==> config.mk <==
export PLATFORM = asap7
export DESIGN_NAME = sfp_seq
export DESIGN_NICKNAME = d
export VERILOG_FILES = /design/src/rtl/sfp_defs.sv /design/src/rtl/sfp_ctrl_pipe.sv /design/src/rtl/sfp_seq.sv
export SDC_FILE = /design/constraint.sdc
export NUM_CORES = 1
export LEC_CHECK = 0
export ABC_AREA = 1
export BUFFER_PORTS_ARGS = -buffer_cell BUFx4_ASAP7_75t_R
export CAP_MARGIN = 5
export CELL_PAD_IN_SITES_DETAIL_PLACEMENT = 2
export CELL_PAD_IN_SITES_GLOBAL_PLACEMENT = 2
export CORE_MARGIN = 1.5
export CORE_UTILIZATION = 35
export CORNER = TC
export CTS_BUF_LIST = BUFx4_ASAP7_75t_R BUFx8_ASAP7_75t_R
export DETAILED_ROUTE_END_ITERATION = 8
export PLACE_DENSITY_LB_ADDON = 0.12
export SLEW_MARGIN = 10
export SYNTH_ARGS = -nofsm -noshare
export SYNTH_HDL_FRONTEND = slang
export SYNTH_SLANG_ARGS = --single-unit
==> constraint.sdc <==
# times in ps, capacitances in fF
create_clock -name clk -period 563 [get_ports clk]
set_input_delay 0 -clock clk [delete_from_list [all_inputs] [get_ports clk]]
set_output_delay 0 -clock clk [all_outputs]
set_load 1 [all_outputs]
==> src/rtl/sfp_defs.sv <==
// Shared definitions for the softmax row sequencer and sfp_row: state encodings,
// datapath latencies and drain lengths.
package sfp_defs;

  localparam logic [2:0] ST_IDLE      = 3'd0;
  localparam logic [2:0] ST_ACC       = 3'd1;
  localparam logic [2:0] ST_ACC_DRAIN = 3'd2;
  localparam logic [2:0] ST_SYNC      = 3'd3;
  localparam logic [2:0] ST_DIV       = 3'd4;
  localparam logic [2:0] ST_DIV_DRAIN = 3'd5;

  typedef enum logic [2:0] {
    IDLE      = ST_IDLE,
    ACC       = ST_ACC,
    ACC_DRAIN = ST_ACC_DRAIN,
    SYNC      = ST_SYNC,
    DIV       = ST_DIV,
    DIV_DRAIN = ST_DIV_DRAIN
  } state_t;

  localparam int SRAM_RD_LAT   = 1;
  localparam int SFP_DIV_LAT   = 1;
  localparam int ACC_DRAIN_CYC = 2;
  // The divide phase drains until the last read has crossed both the SRAM and the divider.
  localparam int DIV_DRAIN_CYC = SRAM_RD_LAT + SFP_DIV_LAT;

endpackage

==> src/rtl/sfp_ctrl_pipe.sv <==
// Delay line that lines up acc/div/fifo_ext_rd with SRAM read data and the
// omem write strobe and row address with the divider output.
module sfp_ctrl_pipe
  import sfp_defs::*;
#(
  parameter int addr_bw = 4,
  parameter int rd_lat  = SRAM_RD_LAT,
  parameter int div_lat = SFP_DIV_LAT
) (
  input  logic               clk,
  input  logic               reset,
  input  logic               acc_req,
  input  logic               div_req,
  input  logic [addr_bw-1:0] row_in,
  output logic               acc,
  output logic               div,
  output logic               fifo_ext_rd,
  output logic               omem_wr,
  output logic [addr_bw-1:0] omem_addr
);

  logic [rd_lat-1:0]  acc_sr;
  logic [rd_lat-1:0]  div_sr;
  logic [addr_bw-1:0] row_sr [rd_lat];
  logic [div_lat-1:0] wr_sr;
  logic [addr_bw-1:0] waddr_sr [div_lat];

  always_ff @(posedge clk) begin
    if (reset) begin
      acc_sr <= '0;
      div_sr <= '0;
      wr_sr  <= '0;
      for (int i = 0; i < rd_lat; i++) row_sr[i] <= '0;
      for (int i = 0; i < div_lat; i++) waddr_sr[i] <= '0;
    end else begin
      acc_sr[0]   <= acc_req;
      div_sr[0]   <= div_req;
      row_sr[0]   <= row_in;
      for (int i = 1; i < rd_lat; i++) begin
        acc_sr[i] <= acc_sr[i-1];
        div_sr[i] <= div_sr[i-1];
        row_sr[i] <= row_sr[i-1];
      end
      // The write stage follows the divide strobe, carrying the row index it divided.
      wr_sr[0]    <= div_sr[rd_lat-1];
      waddr_sr[0] <= row_sr[rd_lat-1];
      for (int i = 1; i < div_lat; i++) begin
        wr_sr[i]    <= wr_sr[i-1];
        waddr_sr[i] <= waddr_sr[i-1];
      end
    end
  end

  assign acc         = acc_sr[rd_lat-1];
  assign div         = div_sr[rd_lat-1];
  assign fifo_ext_rd = div_sr[rd_lat-1];
  assign omem_wr     = wr_sr[div_lat-1];
  assign omem_addr   = waddr_sr[div_lat-1];

endmodule

==> src/rtl/sfp_seq.sv <==
// Softmax sequencer: accumulate, two-core sum sync, divide. Build with
// SFP_SEQ_PERF_EN to add the perf_cycles pass-length counter.
module sfp_seq
  import sfp_defs::*;
#(
  parameter int row_num = 8,
  parameter int addr_bw = 4,
  parameter int cnt_bw  = 16
) (
  input  logic               clk,
  input  logic               reset,
  input  logic               start,
  output logic               busy,
  output logic               done,
  output logic               pmem_rd,
  output logic [addr_bw-1:0] pmem_addr,
  output logic               acc,
  output logic               div,
  output logic               fifo_ext_rd,
  output logic               sum_rdy_out,
  input  logic               peer_sum_rdy,
  output logic               omem_wr,
  output logic [addr_bw-1:0] omem_addr,
  output state_t             state
`ifdef SFP_SEQ_PERF_EN
  ,
  output logic [cnt_bw-1:0]  perf_cycles
`endif
);

  if (row_num < 1 || row_num > 15 || row_num > 2**addr_bw) begin : g_bad_row_num
    $error("sfp_seq: row_num must be 1..15 and fit in addr_bw bits");
  end
  if (cnt_bw < 1) begin : g_bad_cnt_bw
    $error("sfp_seq: cnt_bw must be at least 1");
  end

  localparam logic [addr_bw-1:0] LAST_ROW       = addr_bw'(row_num - 1);
  localparam logic [2:0]         ACC_DRAIN_LAST = 3'(ACC_DRAIN_CYC - 1);
  localparam logic [2:0]         DIV_DRAIN_LAST = 3'(DIV_DRAIN_CYC - 1);
  localparam logic [2:0]         DONE_AT        = 3'(DIV_DRAIN_CYC - 2);

  logic [2:0] drain;

  // Handshake: sum_rdy_out is raised one cycle after SYNC is entered and both
  // cores leave SYNC on the first edge where their registered flags overlap,
  // so the two DIV phases begin on the same edge.
  always_ff @(posedge clk) begin
    if (reset) begin
      state       <= IDLE;
      busy        <= 1'b0;
      done        <= 1'b0;
      pmem_rd     <= 1'b0;
      pmem_addr   <= '0;
      sum_rdy_out <= 1'b0;
      drain       <= '0;
    end else begin
      done <= 1'b0;
      unique case (state)
        IDLE: begin
          if (start) begin
            state     <= ACC;
            busy      <= 1'b1;
            pmem_rd   <= 1'b1;
            pmem_addr <= '0;
          end
        end
        ACC: begin
          if (pmem_addr == LAST_ROW) begin
            state     <= ACC_DRAIN;
            pmem_rd   <= 1'b0;
            pmem_addr <= '0;
            drain     <= '0;
          end else begin
            pmem_addr <= pmem_addr + 1'b1;
          end
        end
        ACC_DRAIN: begin
          if (drain == ACC_DRAIN_LAST) begin
            state <= SYNC;
            drain <= '0;
          end else begin
            drain <= drain + 3'd1;
          end
        end
        SYNC: begin
          if (sum_rdy_out && peer_sum_rdy) begin
            state       <= DIV;
            sum_rdy_out <= 1'b0;
            pmem_rd     <= 1'b1;
            pmem_addr   <= '0;
          end else begin
            sum_rdy_out <= 1'b1;
          end
        end
        DIV: begin
          if (pmem_addr == LAST_ROW) begin
            state     <= DIV_DRAIN;
            pmem_rd   <= 1'b0;
            pmem_addr <= '0;
            drain     <= '0;
          end else begin
            pmem_addr <= pmem_addr + 1'b1;
          end
        end
        DIV_DRAIN: begin
          // done lands in the final drain cycle, together with the last omem write.
          if (drain == DIV_DRAIN_LAST) begin
            state <= IDLE;
            busy  <= 1'b0;
            drain <= '0;
          end else begin
            drain <= drain + 3'd1;
            done  <= (drain == DONE_AT);
          end
        end
        default: state <= IDLE;
      endcase
    end
  end

  logic acc_req;
  logic div_req;

  assign acc_req = pmem_rd && (state == ACC);
  assign div_req = pmem_rd && (state == DIV);

  sfp_ctrl_pipe #(
    .addr_bw (addr_bw),
    .rd_lat  (SRAM_RD_LAT),
    .div_lat (SFP_DIV_LAT)
  ) u_pipe (
    .clk         (clk),
    .reset       (reset),
    .acc_req     (acc_req),
    .div_req     (div_req),
    .row_in      (pmem_addr),
    .acc         (acc),
    .div         (div),
    .fifo_ext_rd (fifo_ext_rd),
    .omem_wr     (omem_wr),
    .omem_addr   (omem_addr)
  );

`ifdef SFP_SEQ_PERF_EN
  logic [cnt_bw-1:0] cnt;
  logic [cnt_bw-1:0] cnt_nxt;

  always_comb begin
    cnt_nxt = cnt;
    if (cnt != '1) cnt_nxt = cnt + 1'b1;
  end

  // The done cycle is itself busy, so the latched value includes it.
  always_ff @(posedge clk) begin
    if (reset) begin
      cnt         <= '0;
      perf_cycles <= '0;
    end else begin
      if (state == IDLE && start) cnt <= '0;
      else if (busy) cnt <= cnt_nxt;
      if (done) perf_cycles <= cnt_nxt;
    end
  end
`endif

endmodule

---- Word level (Yosys, flattened, before mapping) ----
Memory sizes are Yosys's and may differ from the RTL's.
Cells that the tools add are included.
W data, S select, Z words.
storage, ports and cells
  flip-flop bits (word level) ............. 17
  bits in writable memories ............... 8
  bits of input ports ..................... 4
  output and inout port bits .............. 19
  word-level logic and storage cells ...... 75
  memories ................................ 2
cells by class
  add/subtract/negate cells ............... 2
  equality and inequality tests ........... 14
  multiplexer cells ....................... 28
  bitwise logic cells ..................... 1
  reduce and logical (&&, ||, !) cells .... 18
memories
  memory           words  bits a word  read ports  clocked after memory_dff  write ports  line                 source
  u_pipe.row_sr    1      4            1           0                         1            sfp_ctrl_pipe.sv:24  logic [addr_bw-1:0] row_sr [rd_lat];
  u_pipe.waddr_sr  1      4            1           0                         1            sfp_ctrl_pipe.sv:26  logic [addr_bw-1:0] waddr_sr [div_lat];
operators by type and width
  cell                   number
  $mux W3                8
  $mux W4                5
  $pmux W3 S6            1
  $ne A2 B2 Y1 const B   6
  $pmux W4 S3            1
  $mux W1                10
  $reduce_or A4 Y1       2
  $eq A3 B1 Y1 const B   2
  $eq A3 B2 Y1 const B   2
  $eq A3 B3 Y1 const B   2
  $logic_not A3 Y1       2
  $pmux W3 S2            1
  $reduce_and A3 Y1      2
  $reduce_and A6 Y1      1
  $add A4 B1 Y4 const B  1
  $eq A4 B3 Y1 const B   1
  $reduce_and A4 Y1      1
  $reduce_bool A2 Y1     2
  $reduce_or A2 Y1       2
  $add A3 B1 Y3 const B  1
  $logic_and A1 B1 Y1    3
  $pmux W1 S3            1
  $reduce_bool A3 Y1     1
  $reduce_or A3 Y1       1
  other kinds (4)        4

---- Logic depth before layout (Yosys ltp) ----
Gate-level depths: netlist of the first run.
  depth in word-level cells ............... 4
  depth in mapped cells ................... 9
  depth with buffers taken out ............ 8

---- Hierarchy ----
A second synthesis of the first run with hierarchy kept.
unflattened totals
  cells, all modules ...................... 163
  area total of the unflattened synthesis .. 21.301 µm²
modules (own cells, without submodules)
  module         times used  cells each  area each (µm²)  seq. area each (µm²)
  sfp_seq        1           126         15.644           4.082
  sfp_ctrl_pipe  1           37          5.657            3.208

---- Worst setup path before layout of the first run ----
Ideal clock, no wire load.
  path type ............................... register to register
  start point ............................. register state[2]
  end point ............................... register drain[1]
  library setup time ...................... 21.5 ps
  arrival time ............................ 216.4 ps
  required time ........................... 541.5 ps
  slack ................................... 325.1 ps
  stages on the path, launching flop included .. 8
  buffers on the path ..................... 0
  period minus slack after synthesis ...... 237.9 ps
  cells stage by stage .................... DFFHQNx1 > INVx4 > NAND2x1 > AOI21x1 > INVx2 > NOR2x2 > OR3x1 > AOI21x1
on the way
  word-level cells in the longest chain between the ends .. 4
  elaborated cells on any way between the ends .. 10
  those cells by class .................... eq/ne (5); mux (1); reduce/logical (4)
RTL lines
  element                                                              line            source
  start: declaration                                                   sfp_seq.sv:24   output state_t state
  start signal: assignment                                             sfp_seq.sv:50   state <= IDLE;
  start signal: assignment                                             sfp_seq.sv:62   state <= ACC;
  start signal: assignment                                             sfp_seq.sv:70   state <= ACC_DRAIN;
  $eq A3 B1 Y1, or another cell as far along                           sfp_seq.sv:59   unique case (state)
  $reduce_or A2 Y1 (no line)                                           -
  $ne A2 B1 Y1 (no line) / $reduce_bool A2 Y1 (equally long branches)  -
  $reduce_and A2 Y1 (no line)                                          -
  end signal: assignment                                               sfp_seq.sv:83   drain <= drain + 3'd1;
  end signal: assignment                                               sfp_seq.sv:113  drain <= drain + 3'd1;
  end: declaration                                                     sfp_seq.sv:43   logic [2:0] drain;
Parallel ways exist; a longest one is shown, timed or not.
A chain may end at the register's enable or synchronous reset.

---- Worst setup path after layout of the first run ----
  start point ............................. register state[0]
  end point ............................... register pmem_addr[1]
on the way
  word-level cells in the longest chain between the ends .. 4
  elaborated cells on any way between the ends .. 10
  those cells by class .................... eq/ne (5); mux (1); reduce/logical (4)
RTL lines
  element                                              line            source
  $eq A3 B1 Y1 / $eq A3 B3 Y1 (equally long branches)  sfp_seq.sv:59
  $reduce_or A2 Y1 (no line)                           -
  $reduce_bool A3 Y1 (no line)                         -
  $reduce_and A3 Y1 (no line)                          -
  end signal: assignment                               sfp_seq.sv:75   pmem_addr <= pmem_addr + 1'b1;
  end signal: assignment                               sfp_seq.sv:103  pmem_addr <= pmem_addr + 1'b1;
  end: declaration                                     sfp_seq.sv:16   output logic [addr_bw-1:0] pmem_addr,
Parallel ways exist; a longest one is shown, timed or not.

==> flow_summary.yaml, run 1 <==
detailed_routing:
  viasPerCell: 5.40
  drtPass1Iterations: 2
  drcViolationCount: 0
  vias: 1193
  wl_per_cell_um: 1.57
  drt-initial-drc-count: 8
  postRouteAntennaNets: 0
  drt_wl_total_um: 347
die:
  ios: 23
  num_rows: 26
  die_area_sq_um: 107
  start_util: 0.367
  core_sq_um: 51.2
  die_w_um: 10.3
  fp.dieH_um: 10.3
sta:
  tightestPinTransition_ps: 97.7
  grt_setup_unrepaired: "false"
  finalSetupViolations: 0
  finalSetupTns_ps: 0
  slew_violations: 0
  worst_clock_skew_ps: 3.22
  hold_ws_ps: 0.337
  relSlewSlack: 0.695
  hold_violations: 0
  period_needed_ps: 268
  max_freq_mhz: 3740
  fin_crit_sh: 0.475
clocking:
  cts-buffers-inserted: 3
  clock-root-buffer: "BUFx4"
  cts.path.max_buffers: 2
  insertion_delay_ps: 55
  clk_pin_slew_ps: 29
  cts_resized: 0
  cts_setup_buffers: 0
  clock_sinks: 25
  cts_max_level: 1
  tritoncts: "built"
yosys:
  synth_comb_area_leader: "simple AND/OR/NAND/NOR gates"
  syn_area_sq_um: 18.8
  synth_warnings: 1
  synth_xor_area_frac: 0.0171
  synth_seq_cells: 25
  synth_fa_ha_area_frac: 0
  syn_nets: 146
  synth.distinct_cells: 25
  synthCells: 142
  synthSimpleGateAreaFrac: 0.284
  ys_seq_area_frac: 0.389
  synth-compound-area-share: 0.195
  avgSynthCellArea_sq_um: 0.132
global_route:
  overflow: 0
  grt_max_degree: 17
  grt_first_pass_wirelength_um: 573
  grt_pass1_vias: 1200
  track_usage: 0.0423
finish:
  fillers: 336
  finalCoreUtilization: 0.442
  fin_nets: 174
  antennaDiodeCount: 0
  final_cell_count_no_fill: 221
  drive_gt1_frac: 0.308
  area_growth_pct: 20.5
run:
  drv_cap: 0
placement:
  dp.cells: 211
  place.gp.congestion: 0.483
  io_buffers: 22
  post-dp-hpwl_um: 285
setup_path:
  crit_arrival_ps: 309
  crit_fanout: 5
  critical_path_class: "flip-flop to flip-flop"
  r2r_slack_ps: 295
  crit_path_end_kind: "flip-flop"
  startpoint_type: "flip-flop"
  required_ps: 604
status:
  status: "complete, no violations"
power:
  power.leakage_nw: 20.1
  p_per_area_mw_per_mm2: 8700
  irDropWorstVdd_v: 0.00132
hold_path:
  hp-class: "input pin to flip-flop"
==> final cells by class <==
class,instances,area (sq um),area share
Tap cell,52,1.52,0.0671
Clock inverter,1,0.0875,0.00387
Sequential cell,25,7.29,0.322
Inverter,27,1.41,0.0625
Clock buffer,3,0.306,0.0135
Multi-Input combinational cell,85,9.32,0.412
Timing Repair Buffer,28,2.68,0.119
==> cell usage in the layout, fill, tap and decap left out, drive strengths merged <==
cell,count
NAND2,16
NOR3,1
AOI21,12
XNOR2,1
OA21,5
AOI221,1
AO21,6
INV,28
NAND3,5
OAI21,6
BUF,31
DFFHQN,25
AOI211,1
OR3,1
NOR2,23
AND5,1
XOR2,1
AND3,4
AOI22,1
==> sequential cells by signal, indices dropped and copies added, names as in the netlist <==
signal	count
pmem_addr	4
busy	1
u_pipe.div	1
drain	3
state	3
done	1
u_pipe.acc	1
u_pipe.row_sr	4
sum_rdy_out	1
pmem_rd	1
u_pipe.omem_wr	1
u_pipe.waddr_sr	4
==> synth_stat cells (all sizes together) <==
cell type / count / area, sq um
NAND2: 16 / 1.63
DFFHQN: 25 / 7.29
AOI221: 1 / 0.204
OA21: 5 / 0.510
INV: 27 / 1.41
AOI21: 12 / 1.40
OAI21: 6 / 0.700
NOR3: 1 / 0.160
OR3: 1 / 0.0875
AND3: 4 / 0.350
AND5: 1 / 0.117
AO21: 6 / 0.525
NOR2: 23 / 2.19
XNOR2: 1 / 0.160
XOR2: 1 / 0.160
AOI211: 1 / 0.175
BUF: 5 / 0.744
NAND3: 5 / 0.802
AOI22: 1 / 0.146
==> timing repair <==
action,4_1_cts,5_1_grt
hold buffers,6,0
setup endpoints to repair,0,0
endpoints found under the hold margin,19,0
==> worst max-delay path: stages (launching register included) <==
cell	delay, ps
DFFHQNx1	89
NAND2x1	36
NOR2x1	30
NAND2x1	26
NAND2x2	17
NOR2x2	25
NAND2x1	15
AOI21x1	12
==> cells by family after synthesis <==
| logic type | Yosys count |
|---|---|
| buffers and inverters | 32 |
| xor gates and xnor gates | 2 |
| DFF | 25 |
| and+or+nand+nor | 51 |
| AOI/OAI and AO/OA | 32 |
==> stage by stage <==
step	setup WS, ps	power, mW	cell area, sq um
after floorplan	325	0.161	18.8
after global placement	298	0.170	21.8
after detailed placement	297	0.172	21.8
after CTS	295	0.199	22.6
after global routing	284	0.205	22.6
final	295	0.197	22.6
==> worst paths after layout <==
path | depth (start not counted) | to | startpoint
max | 7 | pmem_addr[1]$_SDFFE_PP0P_ | state[0]$_SDFFE_PP0P_
min | 4 | busy$_SDFFE_PP0P_ | start
max reg2reg | 7 | pmem_addr[1]$_SDFFE_PP0P_ | state[0]$_SDFFE_PP0P_
min reg2reg | 1 | u_pipe.waddr_sr[0][1]$_SDFF_PP0_ | u_pipe.row_sr[0][1]$_SDFF_PP0_
==> report_power, final <==
| group | leakage (nW) | internal, mW | switching [mW] |
|---|---|---|---|
| combinational | 14.1 | 0.0350 | 0.0603 |
| clock | 0.460 | 0.0106 | 0.0172 |
| sequential | 5.51 | 0.0646 | 0.00895 |
==> layer usage <==
metal / wire [um] / track usage
M5: 11 / 0.0169
M2: 143 / 0.0860
M3: 181 / 0.0895
M6: 0 / 0
M7: 0 / 0
M4: 12 / 0.0112
Note: power is estimated with default switching activity, not from simulation.
==> inputs of run 2 (changes only) <==
--- a/config.mk
+++ b/config.mk
@@ -5,13 +5,13 @@
 export SDC_FILE = /design/constraint.sdc
 export NUM_CORES = 1
 export LEC_CHECK = 0
-export ABC_AREA = 1
+export ABC_AREA = 0
 export BUFFER_PORTS_ARGS = -buffer_cell BUFx4_ASAP7_75t_R
 export CAP_MARGIN = 5
 export CELL_PAD_IN_SITES_DETAIL_PLACEMENT = 2
 export CELL_PAD_IN_SITES_GLOBAL_PLACEMENT = 2
 export CORE_MARGIN = 1.5
-export CORE_UTILIZATION = 35
+export CORE_UTILIZATION = 33
 export CORNER = TC
 export CTS_BUF_LIST = BUFx4_ASAP7_75t_R BUFx8_ASAP7_75t_R
 export DETAILED_ROUTE_END_ITERATION = 8
==> constraint.sdc (replaced) <==
# times in ps, capacitances in fF
create_clock -name clk -period 230 [get_ports clk]
set_input_delay 0 -clock clk [delete_from_list [all_inputs] [get_ports clk]]
set_output_delay 0 -clock clk [all_outputs]
set_load 1 [all_outputs]
==> flow_summary.yaml, run 2 <==
clocking:
  insertion_delay_ps: 56
  clock_sinks: 25
  cts.path.max_buffers: 2
  clock-root-buffer: "BUFx4"
  cts_max_level: 1
  clk_pin_slew_ps: 28
  tritoncts: "built"
  cts-buffers-inserted: 3
yosys:
  synth_warnings: 1
  yosys-top-cells-area: "DFFHQNx1, NOR2x1, INVx1"
  synth_top_area_share: 0.420
  synthCells: 134
  synth.distinct_cells: 34
  syn_nets: 138
  synth_common_cells: "DFFHQNx1, INVx1, NOR2x1, OR3x1"
  synth_ff_type: "DFFHQNx1"
  synth_most_common_cell: "DFFHQNx1"
  ys_seq_area_frac: 0.420
  syn_area_sq_um: 17.4
  yosys.area.top_type: "DFFHQNx1"
  avgSynthCellArea_sq_um: 0.129
  synth_seq_cells: 25
  synth_async_sr_flop_share: 0
setup_path:
  slowest_delay_ps: 62
  timing.rr.start: "state[0]$_SDFFE_PP0P_"
  crit_arrival_ps: 284
  critical_path_class: "flip-flop to flip-flop"
  r2r_end: "drain[1]$_SDFFE_PP0P_"
  crit_end: "drain[1]$_SDFFE_PP0P_"
  required_ps: 285
  startpoint_type: "flip-flop"
  cp.depth: 6
  worst-path-buf-inv: 2
  path_cells: "BUFx6f -> INVx2 -> OR3x1 -> AO21x1 -> AO32x1 -> OA211x2"
  slowest_stage: "DFFHQNx1"
  crit_fanout: 8
  cp_top_family: "compound AO/OA/AOI/OAI gates"
  ff2ff_path_depth: 6
  crit_path_end_kind: "flip-flop"
  startpoint: "state[0]$_SDFFE_PP0P_"
  r2r_slack_ps: 1
finish:
  drive_gt1_frac: 0.483
  final_cell_mix: "DFFHQNx1, BUFx4, INVx1"
  antennaDiodeCount: 0
  area_growth_pct: 30.8
  largestRegisters: "pmem_addr: 4 flops, u_pipe.row_sr: 4 flops, u_pipe.waddr_sr: 4 flops"
  fin_nets: 177
placement:
  io_buffers: 22
  pre_cts_ws_ps: -6.80
  place.gp.congestion: 0.508
  post-dp-hpwl_um: 307
status:
  status: "complete, no violations"
global_route:
  track_usage: 0.0479
  grt_max_degree: 16
  grt_first_pass_wirelength_um: 621
  grt_pass1_vias: 1284
  overflow: 0
die:
  core_sq_um: 50.8
  die_w_um: 10.3
  num_rows: 26
  fp.dieH_um: 10.3
  die_area_sq_um: 105
  ios: 23
  start_util: 0.342
detailed_routing:
  vias: 1263
  viasPerCell: 5.64
  dr_wl_m4_um: 17
  top_layer: "M5"
  wl_per_cell_um: 1.75
  drt_wl_total_um: 392
  wl_m2_um: 170
  drt-initial-drc-count: 35
  postRouteAntennaNets: 0
  wl_m3_um: 192
  drcViolationCount: 0
  drtPass1Iterations: 2
sta:
  tightestPinTransition_ps: 79.3
  slew_violations: 0
  relSlewSlack: 0.752
  grt_setup_unrepaired: "true"
  max_freq_mhz: 4370
  fin_ws_ps: 1.12
  finalSetupViolations: 0
  hold_violations: 0
  fin_crit_sh: 0.995
  period_needed_ps: 229
  worst_clock_skew_ps: 3.63
run:
  drv_cap: 0
power:
  irDropWorstVdd_v: 0.00357
  power.total_mw: 0.492
  p_per_area_mw_per_mm2: 21700
  power.leakage_nw: 22.7
hold_path:
  hp-class: "input pin to flip-flop"
## run 2: final cells by class
type	instances	area, sq um
clock buffers	3	0.306
clock inverters	1	0.0875
fillers	345	28.1
inverters	25	1.20
multi-input cells	77	8.30
flip-flops and latches	25	7.29
well taps	52	1.52
repair buffers	41	3.99
## run 2: how the worst min path moves through the flow
stage | start | to | cells past startpoint
final | start | busy$_SDFFE_PP0P_ | 4
after detailed placement | u_pipe.row_sr[0][2]$_SDFF_PP0_ | u_pipe.waddr_sr[0][2]$_SDFF_PP0_ | 1
after floorplan | reset | u_pipe.row_sr[0][2]$_SDFF_PP0_ | 2
after global placement | u_pipe.row_sr[0][2]$_SDFF_PP0_ | u_pipe.waddr_sr[0][2]$_SDFF_PP0_ | 1
after global routing | start | busy$_SDFFE_PP0P_ | 4
after CTS | start | busy$_SDFFE_PP0P_ | 4
## run 2: tightest hold or removal path, cell delays in order
cell    delay (ps)
BUFx4           24
AND4x2          19
OA21x2          22
OA21x2          15
## run 2: repair_timing
item | 4_1_cts | 5_1_grt
resized for setup | 2 | 1
setup buffers | 2 | 2
endpoints found under the hold margin | 10 | 0
hold buffers | 2 | 0
cloned | 0 | 0
endpoints found under the setup margin | 4 | 6
pin swaps | 2 | 8
## run 2: logic make-up after synthesis
family | share of synthesized area
buffers and inverters | 0.106
AO/OA/AOI/OAI | 0.170
XOR/XNOR | 0.00924
flip-flops | 0.420
AND/OR/NAND/NOR | 0.295
## run 2: power breakdown
part	internal [mW]	switching (mW)	total, mW	leakage, nW
clock network	0.0260	0.0431	0.0691	0.460
logic	0.134	0.119	0.253	16.7
registers	0.158	0.0108	0.169	5.52
## run 2: stage by stage
| stage | area [sq um] | hold slack [ps] | cells | util | TNS (ps) |
|---|---|---|---|---|---|
| after floorplan | 17.4 | 25.1 | 134 | - | 0 |
| after global placement | 21.7 | 48.9 | 214 | 0.427 | -3.53 |
| after detailed placement | 21.7 | 49.7 | 214 | 0.427 | -11.9 |
| after CTS | 22.5 | 6.82 | 222 | 0.443 | 0 |
| after global routing | 22.7 | 8.15 | 224 | 0.447 | -24.4 |
| final | 22.7 | 7.23 | 224 | 0.447 | 0 |
## run 2: routing by layer
metal / vias up / global-route usage
M1: 519 / -
M2: 694 / 0.105
M3: 36 / 0.0998
M4: 14 / 0.0127
M5: 0 / 0.0139
M6: 0 / 0
M7: - / 0
